===== config.mk =====
export PLATFORM = asap7
export DESIGN_NAME = sr_latch_driver_flat
export DESIGN_NICKNAME = d
export VERILOG_FILES = /design/src/rtl/sr_latch_driver_if.sv /design/src/rtl/sr_latch_driver.sv /design/src/flat_wrapper.sv
export SDC_FILE = /design/constraint.sdc
export NUM_CORES = 1
export LEC_CHECK = 0
export ABC_AREA = 1
export ABC_CLOCK_PERIOD_IN_PS = 220
export BUFFER_PORTS_ARGS = -buffer_cell BUFx3_ASAP7_75t_R
export CAP_MARGIN = 20
export CORE_ASPECT_RATIO = 1.5
export CORE_MARGIN = 1
export CORE_UTILIZATION = 31
export CORNER = TC
export CTS_CLUSTER_DIAMETER = 8
export CTS_CLUSTER_SIZE = 24
export DETAILED_ROUTE_END_ITERATION = 10
export GPL_ROUTABILITY_DRIVEN = 0
export HOLD_SLACK_MARGIN = 6.0
export PLACE_DENSITY = 0.52
export SLEW_MARGIN = 30
export SYNTH_ARGS = -nofsm -noshare
export SYNTH_HDL_FRONTEND = slang
export SYNTH_SLANG_ARGS = --single-unit
export TNS_END_PERCENT = 1

===== constraint.sdc =====
# times in ps, capacitances in fF
create_clock -name clk -period 220 [get_ports clk]
set_input_delay 66 -clock clk [delete_from_list [all_inputs] [get_ports clk]]
set_output_delay 66 -clock clk [all_outputs]
set_load 1 [all_outputs]

===== src/rtl/sr_latch_driver_if.sv =====
// Command handshake between a requester and sr_latch_driver.
// cmd_op: 01 = set, 10 = clear, anything else is illegal.
interface sr_latch_driver_if;
  logic       cmd_valid;
  logic [1:0] cmd_op;
  logic       cmd_ready;

  modport master (
    output cmd_valid,
    output cmd_op,
    input  cmd_ready
  );

  modport slave (
    input  cmd_valid,
    input  cmd_op,
    output cmd_ready
  );
endinterface


===== src/rtl/sr_latch_driver.sv =====
// Drives active-low S/R of a NAND latch with timed single-rail pulses.
// S=R=0 is never produced and only one rail moves on any edge.
module sr_latch_driver #(
  parameter int PULSE_W        = 3,
  parameter int GAP_W          = 2,
  parameter int CNT_W          = 4,
  parameter bit SKIP_REDUNDANT = 1'b1
) (
  input  logic             clk,
  input  logic             rst_n,
  sr_latch_driver_if.slave cmd,
  output logic             S,
  output logic             R,
  output logic             q_exp,
  output logic             q_valid,
  output logic             done,
  output logic             err
);

  typedef enum logic [2:0] {
    INIT_PULSE,
    INIT_GAP,
    IDLE,
    PULSE,
    GAP
  } state_t;

  localparam logic [CNT_W-1:0] ONE    = CNT_W'(1);
  localparam logic [CNT_W-1:0] P_LAST = CNT_W'(PULSE_W - 1);
  localparam logic [CNT_W-1:0] P_INIT = CNT_W'(PULSE_W);
  localparam logic [CNT_W-1:0] G_LAST = CNT_W'(GAP_W - 1);

  state_t           state, state_nxt;
  logic [CNT_W-1:0] cnt, cnt_nxt;
  logic             s_nxt, r_nxt;
  logic             q_nxt, qv_nxt;
  logic             done_nxt, err_nxt;

  logic fire;
  logic op_set, op_clr, op_bad;
  logic redundant, go_set, go_clr;

  assign cmd.cmd_ready = (state == IDLE);
  assign fire          = cmd.cmd_valid && cmd.cmd_ready;

  assign op_set    = (cmd.cmd_op == 2'b01);
  assign op_clr    = (cmd.cmd_op == 2'b10);
  assign op_bad    = !op_set && !op_clr;
  assign redundant = SKIP_REDUNDANT &&
                     ((op_set && q_exp) ||
                      (op_clr && !q_exp));
  assign go_set    = op_set && !redundant;
  assign go_clr    = op_clr && !redundant;

  always_comb begin
    state_nxt = state;
    cnt_nxt   = cnt;
    s_nxt     = 1'b1;
    r_nxt     = 1'b1;
    q_nxt     = q_exp;
    qv_nxt    = q_valid;
    done_nxt  = 1'b0;
    err_nxt   = 1'b0;
    case (state)
      // cnt runs one past the pulse so R falls on the first edge out of reset
      INIT_PULSE: begin
        if (cnt == P_INIT) begin
          state_nxt = INIT_GAP;
          cnt_nxt   = '0;
        end else begin
          r_nxt   = 1'b0;
          cnt_nxt = cnt + ONE;
        end
      end
      INIT_GAP: begin
        if (cnt == G_LAST) begin
          state_nxt = IDLE;
          cnt_nxt   = '0;
          q_nxt     = 1'b0;
          qv_nxt    = 1'b1;
        end else begin
          cnt_nxt = cnt + ONE;
        end
      end
      IDLE: begin
        if (fire) begin
          unique case (1'b1)
            op_bad:    err_nxt  = 1'b1;
            redundant: done_nxt = 1'b1;
            go_set: begin
              state_nxt = PULSE;
              cnt_nxt   = '0;
              s_nxt     = 1'b0;
            end
            go_clr: begin
              state_nxt = PULSE;
              cnt_nxt   = '0;
              r_nxt     = 1'b0;
            end
          endcase
        end
      end
      // the low rail itself records which op is in flight
      PULSE: begin
        if (cnt == P_LAST) begin
          state_nxt = GAP;
          cnt_nxt   = '0;
          q_nxt     = !S;
        end else begin
          s_nxt   = S;
          r_nxt   = R;
          cnt_nxt = cnt + ONE;
        end
      end
      GAP: begin
        if (cnt == G_LAST) begin
          state_nxt = IDLE;
          cnt_nxt   = '0;
          done_nxt  = 1'b1;
        end else begin
          cnt_nxt = cnt + ONE;
        end
      end
      default: begin
        state_nxt = INIT_PULSE;
        cnt_nxt   = '0;
      end
    endcase
  end

  always_ff @(posedge clk) begin
    if (!rst_n) begin
      state   <= INIT_PULSE;
      cnt     <= '0;
      S       <= 1'b1;
      R       <= 1'b1;
      q_exp   <= 1'b0;
      q_valid <= 1'b0;
      done    <= 1'b0;
      err     <= 1'b0;
    end else begin
      state   <= state_nxt;
      cnt     <= cnt_nxt;
      S       <= s_nxt;
      R       <= r_nxt;
      q_exp   <= q_nxt;
      q_valid <= qv_nxt;
      done    <= done_nxt;
      err     <= err_nxt;
    end
  end

endmodule


===== src/flat_wrapper.sv =====
// flat-port wrapper written by rule: the top's interface ports become plain ports
module sr_latch_driver_flat 
#(
  parameter int PULSE_W        = 3,
  parameter int GAP_W          = 2,
  parameter int CNT_W          = 4,
  parameter bit SKIP_REDUNDANT = 1'b1
)
  (clk, rst_n, S, R, q_exp, q_valid, done, err, cmd_cmd_valid, cmd_cmd_op, cmd_cmd_ready);
  sr_latch_driver_if cmd_i ();
  input  logic clk;
  input  logic rst_n;
  output logic S;
  output logic R;
  output logic q_exp;
  output logic q_valid;
  output logic done;
  output logic err;
  input wire logic [$bits(cmd_i.cmd_valid)-1:0] cmd_cmd_valid;
  input wire logic [$bits(cmd_i.cmd_op)-1:0] cmd_cmd_op;
  output wire logic [$bits(cmd_i.cmd_ready)-1:0] cmd_cmd_ready;
  assign cmd_i.cmd_valid = cmd_cmd_valid;
  assign cmd_i.cmd_op = cmd_cmd_op;
  assign cmd_cmd_ready = cmd_i.cmd_ready;
  sr_latch_driver #(.PULSE_W(PULSE_W), .GAP_W(GAP_W), .CNT_W(CNT_W), .SKIP_REDUNDANT(SKIP_REDUNDANT)) u_core (.clk(clk), .rst_n(rst_n), .cmd(cmd_i), .S(S), .R(R), .q_exp(q_exp), .q_valid(q_valid), .done(done), .err(err));
endmodule

==> results_dict.tcl, run 1 <==
set metrics [dict create \
    status "finished, violations left" \
    violated_checks "negative setup slack" \
    crit_slowest_cell "DFFHQNx1" \
    postSynthNetCount 119 \
    path_depth 4 \
    post_synthesis_cell_area_um2 13.9 \
    number_of_warnings_issued_by_yosys 1 \
    holdPathEnd "u_core.S" \
    grt_first_pass_wirelength_um 422 \
    postSynthAreaPerCell_um2 0.122 \
    number_of_buffers_on_the_longest_clock_path 2 \
    starting_density 0.317 \
    cts.hold.buffers_added 0 \
    final_setup_violation_count 4 \
    filler_cell_count 246 \
    tritoncts.num_buffers 3 \
    whs_path_depth 2 \
    regToRegEndpoint "u_core.state[1]" \
    hp-start "rst_n" \
    crit_chain "BUFx6f, INVx4, AND3x4, BUFx6f" \
    clkSinkCount 13 \
    max_slew.worst_pin.slew_ps 59.4 \
    cell_count_of_the_worst_reg_to_reg_path 8 \
    route.detailed.vias_per_inst 4.69 \
    worst-r2r-setup-slack_ps -13 \
    grt_start_max_net_pins 8 \
    placement.cell_area_um2 17.9 \
    worstReg2RegStart "u_core.state[1]" \
    final_layout_size_suffix_gt1_frac 0.477 \
    power_density_mw_per_mm2 23500 \
    timing.critical_path.max_delay_family "flip-flops" \
    portBuffers 11 \
    synth.yosys.seq_area_share 0.273 \
    clk_pin_slew_ps 25 \
    fin_setup_tns_ps -44.1 \
    hold_viol 0 \
    worst-path-buf-inv 3 \
    power_uw 445 \
    fp.coreArea_um2 43.7 \
    timing.critical_path.fanout_max 2 \
    drtIter0Drc 12 \
    multiInputGateArea_um2 8.46 \
    cp_common_cell "BUFx6f" \
    clock_tree.htree_level_count 1 \
    synth.distinct_cells 25 \
    yosys_register_bits 13 \
    overall_die_height_um 10.2 \
    crit_path_start_kind "register" \
    critPathMaxStageDelay_ps 56 \
    floorplan.die_area_um2 76.1 \
    maximum_vdd_drop_mv 6.44 \
    antenna-diode-count 0 \
    maxSlewHeadroom 0.814 \
    die_x_um 7.46 \
    cts_tree "built" \
    p_leak_uw 0.0188 \
    design.final.nets 155 \
    seq_area_um2 3.81 \
    worstPathArrival_ps 170 \
    drt_drc_violations_left 0 \
    stdcell_area_um2 19.0 \
    grt_use_total 0.0449 \
    syn-instance-count 114 \
    final_period_minus_worst_setup_slack_ps 236 \
    pin_count 12 \
    max-cap-violations 0 \
    dr_total_vias 980 \
    final.setup.worst_slack_ps -16.0 \
    timing.final.max_slew_violations 0 \
    syn2layout_area_growth_pct 36.6 \
    final_core_utilization 0.433 \
    insertion_delay_ps 42 \
    overflow 0 \
    routed_wire_length_per_instance_um 1.24 \
    fin_worst_skew_ps 2.59 \
    worst-endpoint-required_ps 154 \
    finalCritPeriodShare 1.07 \
    holdCritPathClass "input pin to register" \
    detailedPlacementHpwl_um 225 \
    rsz_0062_raised_after_global_routing "true" \
    timing.critical_path.to_type "output port" \
    number_of_global_route_vias_before_repair 980 \
    ctsRootBufferMaster "BUFx2" \
    ant_nets 0 \
    detail_route.first_pass.iterations 2 \
    wirelength_um 260 \
    timing.setup.critical_path_class "register to output port" \
    achievable-frequency_mhz 4240 \
    row_count 30 \
]
## timing repair
action,CTS,global route
setup endpoints to repair,3,9
resized for setup,4,3
pin swaps,3,3
setup buffers,4,1
## cell type report
cell class / count / share of cell area
clock buffer: 4 / 0.0154
inverter: 23 / 0.0638
multi-input combinational: 74 / 0.446
sequential: 13 / 0.201
tap: 60 / 0.0923
timing repair buffer: 35 / 0.182
## sequential cells by signal, summed over array words and instances (netlist names)
| register | count |
|---|---|
| u_core.cnt | 4 |
| u_core.state | 3 |
| u_core.R | 1 |
| u_core.S | 1 |
| u_core.done | 1 |
| u_core.err | 1 |
| u_core.q_exp | 1 |
| u_core.q_valid | 1 |
## stage by stage
step | setup WS (ps) | hold WS, ps | std cells
after floorplan | 0.0660 | 52.1 | 114
after global routing | -20.2 | 34.3 | 209
after global placement | -4.31 | 52.6 | 200
after detailed placement | -4.39 | 53.4 | 200
final | -16.0 | 35.7 | 209
after CTS | -16.9 | 34.5 | 208
## per-layer routing
| layer | vias to the layer above | share of wire | global-route usage | wire, um |
|---|---|---|---|---|
| M1 | 428 | - | - | - |
| M2 | 520 | 0.33 | 0.0792 | 86 |
| M3 | 24 | 0.60 | 0.109 | 157 |
| M4 | 8 | 0.035 | 0.00958 | 9 |
| M5 | 0 | 0.023 | 0.0173 | 6 |
| M6 | 0 | 0 | 0 | 0 |
| M7 | - | 0 | 0 | 0 |
## layout by cell type (no fill, tap or decap), types with 2 or more instances in the layout
cell type / instances
BUFx3: 28
INVx1: 16
NAND2x1: 13
DFFHQNx1: 12
NAND2x2: 8
AOI21x1: 8
NOR2x1: 6
OAI21x1: 6
BUFx6f: 6
NOR2x2: 5
AND3x1: 5
AND2x2: 4
AO21x1: 4
BUFx2: 4
INVx2: 3
INVx4: 3
AND4x1: 3
OA21x2: 3
NAND3x1: 2
## power by group
part / internal, uW / switching, uW / total, uW
Clock: 18.5 / 23.5 / 42.0
Sequential: 97.5 / 15.2 / 113
Combinational: 133 / 157 / 290
Total: 249 / 196 / 445
## logic make-up after synthesis
group	after synthesis	synth area share
DFF	13	0.273
AOI/OAI and AO/OA	25	0.208
and+or+nand+nor	49	0.388
buffers and inverters	27	0.131
## worst reg2reg max path, delay by kind of cell, from the launching register on
family | cells | stage delay [ps]
AOI/OAI and AO/OA | 2 | 59
DFF | 1 | 56
and+or+nand+nor | 4 | 62
buffers and inverters | 2 | 48
## worst max path at each step
stage                          startpoint               to  slack, ps
after floorplan             u_core.cnt[0]  u_core.state[1]       0.07
after global placement    u_core.state[1]  u_core.state[1]         -4
after detailed placement    u_core.cnt[0]  u_core.state[1]         -4
after CTS                 u_core.state[1]    cmd_cmd_ready        -17
after global routing      u_core.state[1]    cmd_cmd_ready        -20
final                     u_core.state[1]    cmd_cmd_ready        -16
## synth_stat cells, drive strengths merged
library cell  number  area [um2]
OA21               3       0.306
AND2               4       0.350
AOI221             1       0.204
OAI21              6       0.700
AOI22              1       0.146
AOI21              8       0.933
AO21               5       0.452
DFFHQN            13        3.79
AND3               7       0.612
NAND3              2       0.321
NAND2             21        2.30
BUF                4       0.627
NOR2              11        1.20
INV               23        1.20
OAI22              1       0.146
AND4               3       0.306
NOR3               1       0.292
Note: power is estimated with default switching activity, not from simulation.
==> inputs of run 2 (changes only) <==
- ABC_CLOCK_PERIOD_IN_PS: 220 -> 280
- HOLD_SLACK_MARGIN: 6.0 -> not set
- PLACE_DENSITY: 0.52 -> 0.51
- REMOVE_ABC_BUFFERS: not set -> 1
- clock period: 220 -> 280 ps (I/O delays scaled with it)
==> results_dict.tcl, run 2 (synthesized netlist as in run 1, its figures left out) <==
set metrics [dict create \
    routed_wire_length_per_instance_um 1.33 \
    insertion_delay_ps 43 \
    antenna-diode-count 0 \
    final_common_cell "INVx1" \
    grt_start_max_net_pins 9 \
    internal_power_uw 157 \
    floorplan.die_area_um2 76.1 \
    clock_tree.htree_level_count 1 \
    dr_total_vias 910 \
    starting_density 0.317 \
    cts_resized 0 \
    grt_first_pass_wirelength_um 414 \
    number_of_global_route_vias_before_repair 903 \
    final_period_minus_worst_setup_slack_ps 271 \
    pin_count 12 \
    detailedPlacementHpwl_um 215 \
    filler_cell_count 232 \
    fin_worst_skew_ps 2.64 \
    drtIter0Drc 18 \
    timing.critical_path.to_type "output port" \
    hp-start "rst_n" \
    fp.coreArea_um2 43.7 \
    route.detailed.vias_per_inst 4.84 \
    status "finished clean" \
    crit_path_start_kind "register" \
    wirelength_um 250 \
    p_leak_uw 0.0143 \
    die_x_um 7.46 \
    holdCritPathClass "input pin to register" \
    largest_register "u_core.cnt" \
    worstPathArrival_ps 187 \
    detail_route.first_pass.iterations 2 \
    postCtsSetupBuffers 0 \
    cts_tree "built" \
    clkSinkCount 13 \
    whs_path_depth 2 \
    tritoncts.num_buffers 3 \
    timing.final.max_slew_violations 0 \
    maximum_vdd_drop_mv 6.98 \
    worst-endpoint-required_ps 196 \
    max_slew.worst_pin.slew_ps 97.2 \
    worstReg2RegStart "u_core.cnt[0]" \
    row_count 30 \
    number_of_buffers_on_the_longest_clock_path 2 \
    cell_count_of_the_worst_reg_to_reg_path 7 \
    timing.critical_path.fanout_max 7 \
    largest_register_ffs 4 \
    fin_setup_tns_ps 0 \
    cts.hold.buffers_added 0 \
    proportion_of_total_power_due_to_net_switching 0.482 \
    ant_nets 0 \
    achievable-frequency_mhz 3690 \
    switching_power_uw 146 \
    ctsRootBufferMaster "BUFx2" \
    max-cap-violations 0 \
    design.final.nets 134 \
    drt_drc_violations_left 0 \
    portBuffers 11 \
    stdcell_area_um2 16.6 \
    placement.cell_area_um2 16.2 \
    maxSlewHeadroom 0.696 \
    worst_hold_slack_ps 51.7 \
    clk_pin_slew_ps 27 \
    finalCritPeriodShare 0.968 \
    holdPathEnd "u_core.S" \
    final_setup_violation_count 0 \
    timing.setup.critical_path_class "register to output port" \
    most-common-layout-cells "INVx1, NAND2x1, BUFx3, DFFHQNx1" \
    power.sequential.fraction 0.292 \
    rsz_0062_raised_after_global_routing "false" \
    combPwrFrac 0.596 \
    overflow 0 \
    power_density_mw_per_mm2 18300 \
    power.share.clock 0.112 \
    grt_use_total 0.0440 \
    overall_die_height_um 10.2 \
    reg.largest.list "u_core.cnt: 4 flops, u_core.state: 3 flops" \
    regToRegEndpoint "u_core.state[1]" \
    final_layout_size_suffix_gt1_frac 0.359 \
    syn2layout_area_growth_pct 19.4 \
    hold_viol 0 \
    worst-r2r-setup-slack_ps 47 \
]
[run 2: worst max-delay path by stage]
stage	slack [ps]	end	cells past startpoint	from
floorplan	35	u_core.state[1]	7	u_core.state[0]
global placement	38	u_core.cnt[1]	9	cmd_cmd_op[0]
detailed placement	36	u_core.cnt[1]	9	cmd_cmd_op[0]
CTS	3	cmd_cmd_ready	4	u_core.state[1]
global route	2	cmd_cmd_ready	4	u_core.state[1]
finish	9	cmd_cmd_ready	4	u_core.state[1]
[run 2: cell type report]
cell class                      count  area [um2]  share of cell area
Clock buffer                        4       0.292              0.0176
Inverter                           23        1.20              0.0721
Multi-Input combinational cell     74        8.27               0.499
Sequential cell                    13        3.79               0.229
Tap cell                           60        1.75               0.106
Timing Repair Buffer               14        1.28              0.0774
[run 2: critical path: stages (launching register included)]
cell and delay, ps:
DFFHQNx1 56, BUFx6f 28, INVx3 11, AND3x1 28, BUFx3 20
[run 2: stage by stage]
step,power [uW],setup WS [ps],utilization,instances
final,304,9.02,0.379,188
after floorplan,240,35.0,-,110
after detailed placement,272,36.1,0.371,184
after CTS,304,2.65,0.378,188
after global routing,315,1.81,0.379,188
after global placement,271,37.8,0.371,184
[run 2: metal layers]
metal,track usage,routed length (um)
M5,0.0161,8
M3,0.107,146
M4,0.0101,9
M7,0,0
M2,0.0775,86
M6,0,0
[run 2: power groups by stage]
stage / clock network, uW / logic [uW] / registers, uW
global route: 35.6 / 190 / 89.5
CTS: 34.4 / 181 / 88.5
finish: 34.1 / 181 / 88.6
floorplan: 0 / 138 / 102
global placement: 0 / 180 / 90.8
detailed placement: 0 / 181 / 91.2
==> inputs of run 3 (changes only) <==
- ABC_AREA: 1 -> not set
==> results_dict.tcl, run 3 <==
set metrics [dict create \
    status "finished clean" \
    timing.critical_path.max_delay_family "flip-flops" \
    rsz_0062_raised_after_global_routing "false" \
    number_of_warnings_issued_by_yosys 1 \
    ctsRootBufferMaster "BUFx2" \
    number_of_buffers_on_the_longest_clock_path 2 \
    detail_route.first_pass.iterations 2 \
    m3_length_um 149 \
    grt_first_pass_wirelength_um 437 \
    crit_path_start_kind "register" \
    holdPathEnd "u_core.q_valid" \
    final_common_cell "BUFx3" \
    synth.yosys.seq_area_share 0.304 \
    max_slew.worst_pin.slew_ps 58.2 \
    maxSlewHeadroom 0.818 \
    drt_drc_violations_left 0 \
    wl_m4_um 13 \
    post_synthesis_cell_area_um2 12.5 \
    power.sequential.fraction 0.373 \
    max-cap-violations 0 \
    holdCritPathClass "register to register" \
    ant_nets 0 \
    worst-endpoint-required_ps 196 \
    crit_slowest_cell "DFFHQNx1" \
    largest_register "u_core.cnt" \
    timing.setup.critical_path_class "register to output port" \
    synth.distinct_cells 26 \
    crit_chain "INVx2, OR3x2, INVx3, BUFx3" \
    cts.hold.buffers_added 0 \
    design.final.nets 133 \
    critPathMaxStageDelay_ps 63 \
    overall_die_height_um 9.77 \
    grt_use_total 0.0499 \
    post_layout_nonfiller_instances 183 \
    number_of_global_route_vias_before_repair 958 \
    overflow 0 \
    internal_power_uw 140 \
    die_x_um 7.18 \
    achievable-frequency_mhz 3670 \
    synth_area_leaders "DFFHQNx1, AND4x1, OA21x2, INVx1, OR3x1" \
    insertion_delay_ps 42 \
    clk_pin_slew_ps 25 \
    place_inst 177 \
    worst-r2r-setup-slack_ps 23 \
    yosys_register_bits 13 \
    clkSinkCount 13 \
    route.detailed.vias_per_inst 5.60 \
    syn-instance-count 108 \
    drtIter0Drc 11 \
    timing.critical_path.to_type "output port" \
    portBuffers 11 \
    fin_setup_tns_ps 0 \
    antenna-diode-count 0 \
    wl_m2_um 94 \
    pin_count 12 \
    synth.top_cell.area_share 0.304 \
    netlist.top_cell.by_area "DFFHQNx1" \
    postSynthAreaPerCell_um2 0.115 \
    cell_count_of_the_worst_reg_to_reg_path 6 \
    dr_total_vias 1024 \
    clock_tree.htree_level_count 1 \
    starting_density 0.321 \
    proportion_of_total_power_due_to_net_switching 0.363 \
    power_density_mw_per_mm2 14000 \
    synth-async-reset-ratio 0 \
    fin_worst_skew_ps 2.86 \
    reg.largest.list "u_core.cnt: 4 flops, u_core.state: 3 flops" \
    detailedPlacementHpwl_um 214 \
    synthFlopType "DFFHQNx1" \
    hold_viol 0 \
    syn2layout_area_growth_pct 26.4 \
    switching_power_uw 79.8 \
    p_leak_uw 0.0152 \
    whs_path_depth 2 \
    timing.final.max_slew_violations 0 \
    timing.critical_path.fanout_max 4 \
    combPwrFrac 0.478 \
    hp-start "u_core.q_valid" \
    maximum_vdd_drop_mv 5.33 \
    final_setup_violation_count 0 \
    worst-path-buf-inv 3 \
    row_count 28 \
    tritoncts.num_buffers 3 \
    path_depth 4 \
    largest_register_ffs 4 \
    power.share.clock 0.149 \
    synth_common_cells "INVx1, DFFHQNx1, AND4x1" \
    most-common-layout-cells "BUFx3, INVx1, DFFHQNx1" \
    regToRegEndpoint "u_core.state[1]" \
    synth_most_common_cell "INVx1" \
    worstReg2RegStart "u_core.state[0]" \
    worstPathArrival_ps 189 \
    grt_start_max_net_pins 13 \
    floorplan.die_area_um2 70.1 \
    routed_wire_length_per_instance_um 1.48 \
    wirelength_um 270 \
    final_layout_size_suffix_gt1_frac 0.409 \
    final_period_minus_worst_setup_slack_ps 273 \
    cts_tree "built" \
    finalCritPeriodShare 0.974 \
    fp.coreArea_um2 38.8 \
]
-- run 3: metal layers --
metal / share of wire / global-route usage / vias up
M1: - / - / 421
M2: 0.35 / 0.0945 / 545
M3: 0.55 / 0.107 / 48
M4: 0.048 / 0.00852 / 10
M5: 0.048 / 0.0300 / 0
M6: 0 / 0 / 0
M7: 0 / 0 / -
-- run 3: timing repair --
item	4_1_cts	5_1_grt
resized for setup	2	0
pin swaps	0	1
setup endpoints to repair	1	1
setup buffers	1	1
-- run 3: how the worst max path moves through the flow --
stage	start	endpoint	slack, ps
2_1_floorplan	u_core.state[0]	u_core.state[0]	25
4_1_cts	u_core.state[2]	cmd_cmd_ready	0.6
5_1_grt	u_core.state[0]	cmd_cmd_ready	0.6
3_3_place_gp	cmd_cmd_op[0]	u_core.state[0]	8
6_report	u_core.state[0]	cmd_cmd_ready	7
3_5_place_dp	cmd_cmd_op[0]	u_core.state[0]	6
-- run 3: cells by family after synthesis --
logic type / after synthesis / synth area share
AOI/OAI and AO/OA: 26 / 0.220
xor gates and xnor gates: 2 / 0.0257
buffers and inverters: 23 / 0.0971
DFF: 13 / 0.304
and+or+nand+nor: 44 / 0.353
-- run 3: final cells by class --
| cell class | count | area [um2] |
|---|---|---|
| fill | 213 | 23.0 |
| sequential | 13 | 3.81 |
| multi-input combinational | 72 | 7.46 |
| tap | 56 | 1.63 |
| inverter | 19 | 0.904 |
| timing repair buffer | 19 | 1.66 |
| clock buffer | 4 | 0.292 |
-- run 3: tightest hold or removal path: cells and delay by family (launching register included) --
kind / cells / cell delay (ps)
buffers and inverters: 1 / 10
AO/OA/AOI/OAI: 1 / 23
flip-flops: 1 / 51
-- run 3: per-stage QoR --
step	instance area, um2	setup slack (ps)	hold WS [ps]	utilization	total power (uW)
3_5_place_dp	15.3	6.28	68.7	0.394	187
4_1_cts	15.7	0.570	66.9	0.404	220
6_report	15.8	7.42	68.0	0.406	220
5_1_grt	15.8	0.575	64.5	0.406	229
2_1_floorplan	12.1	25.3	69.5	-	164
3_3_place_gp	15.3	8.07	68.4	0.394	187
-- run 3: power groups by stage --
stage | Sequential, uW | Combinational (uW) | Clock [uW]
6_report | 82.0 | 105 | 32.7
5_1_grt | 82.7 | 110 | 35.9
4_1_cts | 81.9 | 104 | 33.7
3_5_place_dp | 84.6 | 102 | 0
3_3_place_gp | 85.2 | 102 | 0
2_1_floorplan | 85.9 | 78.6 | 0
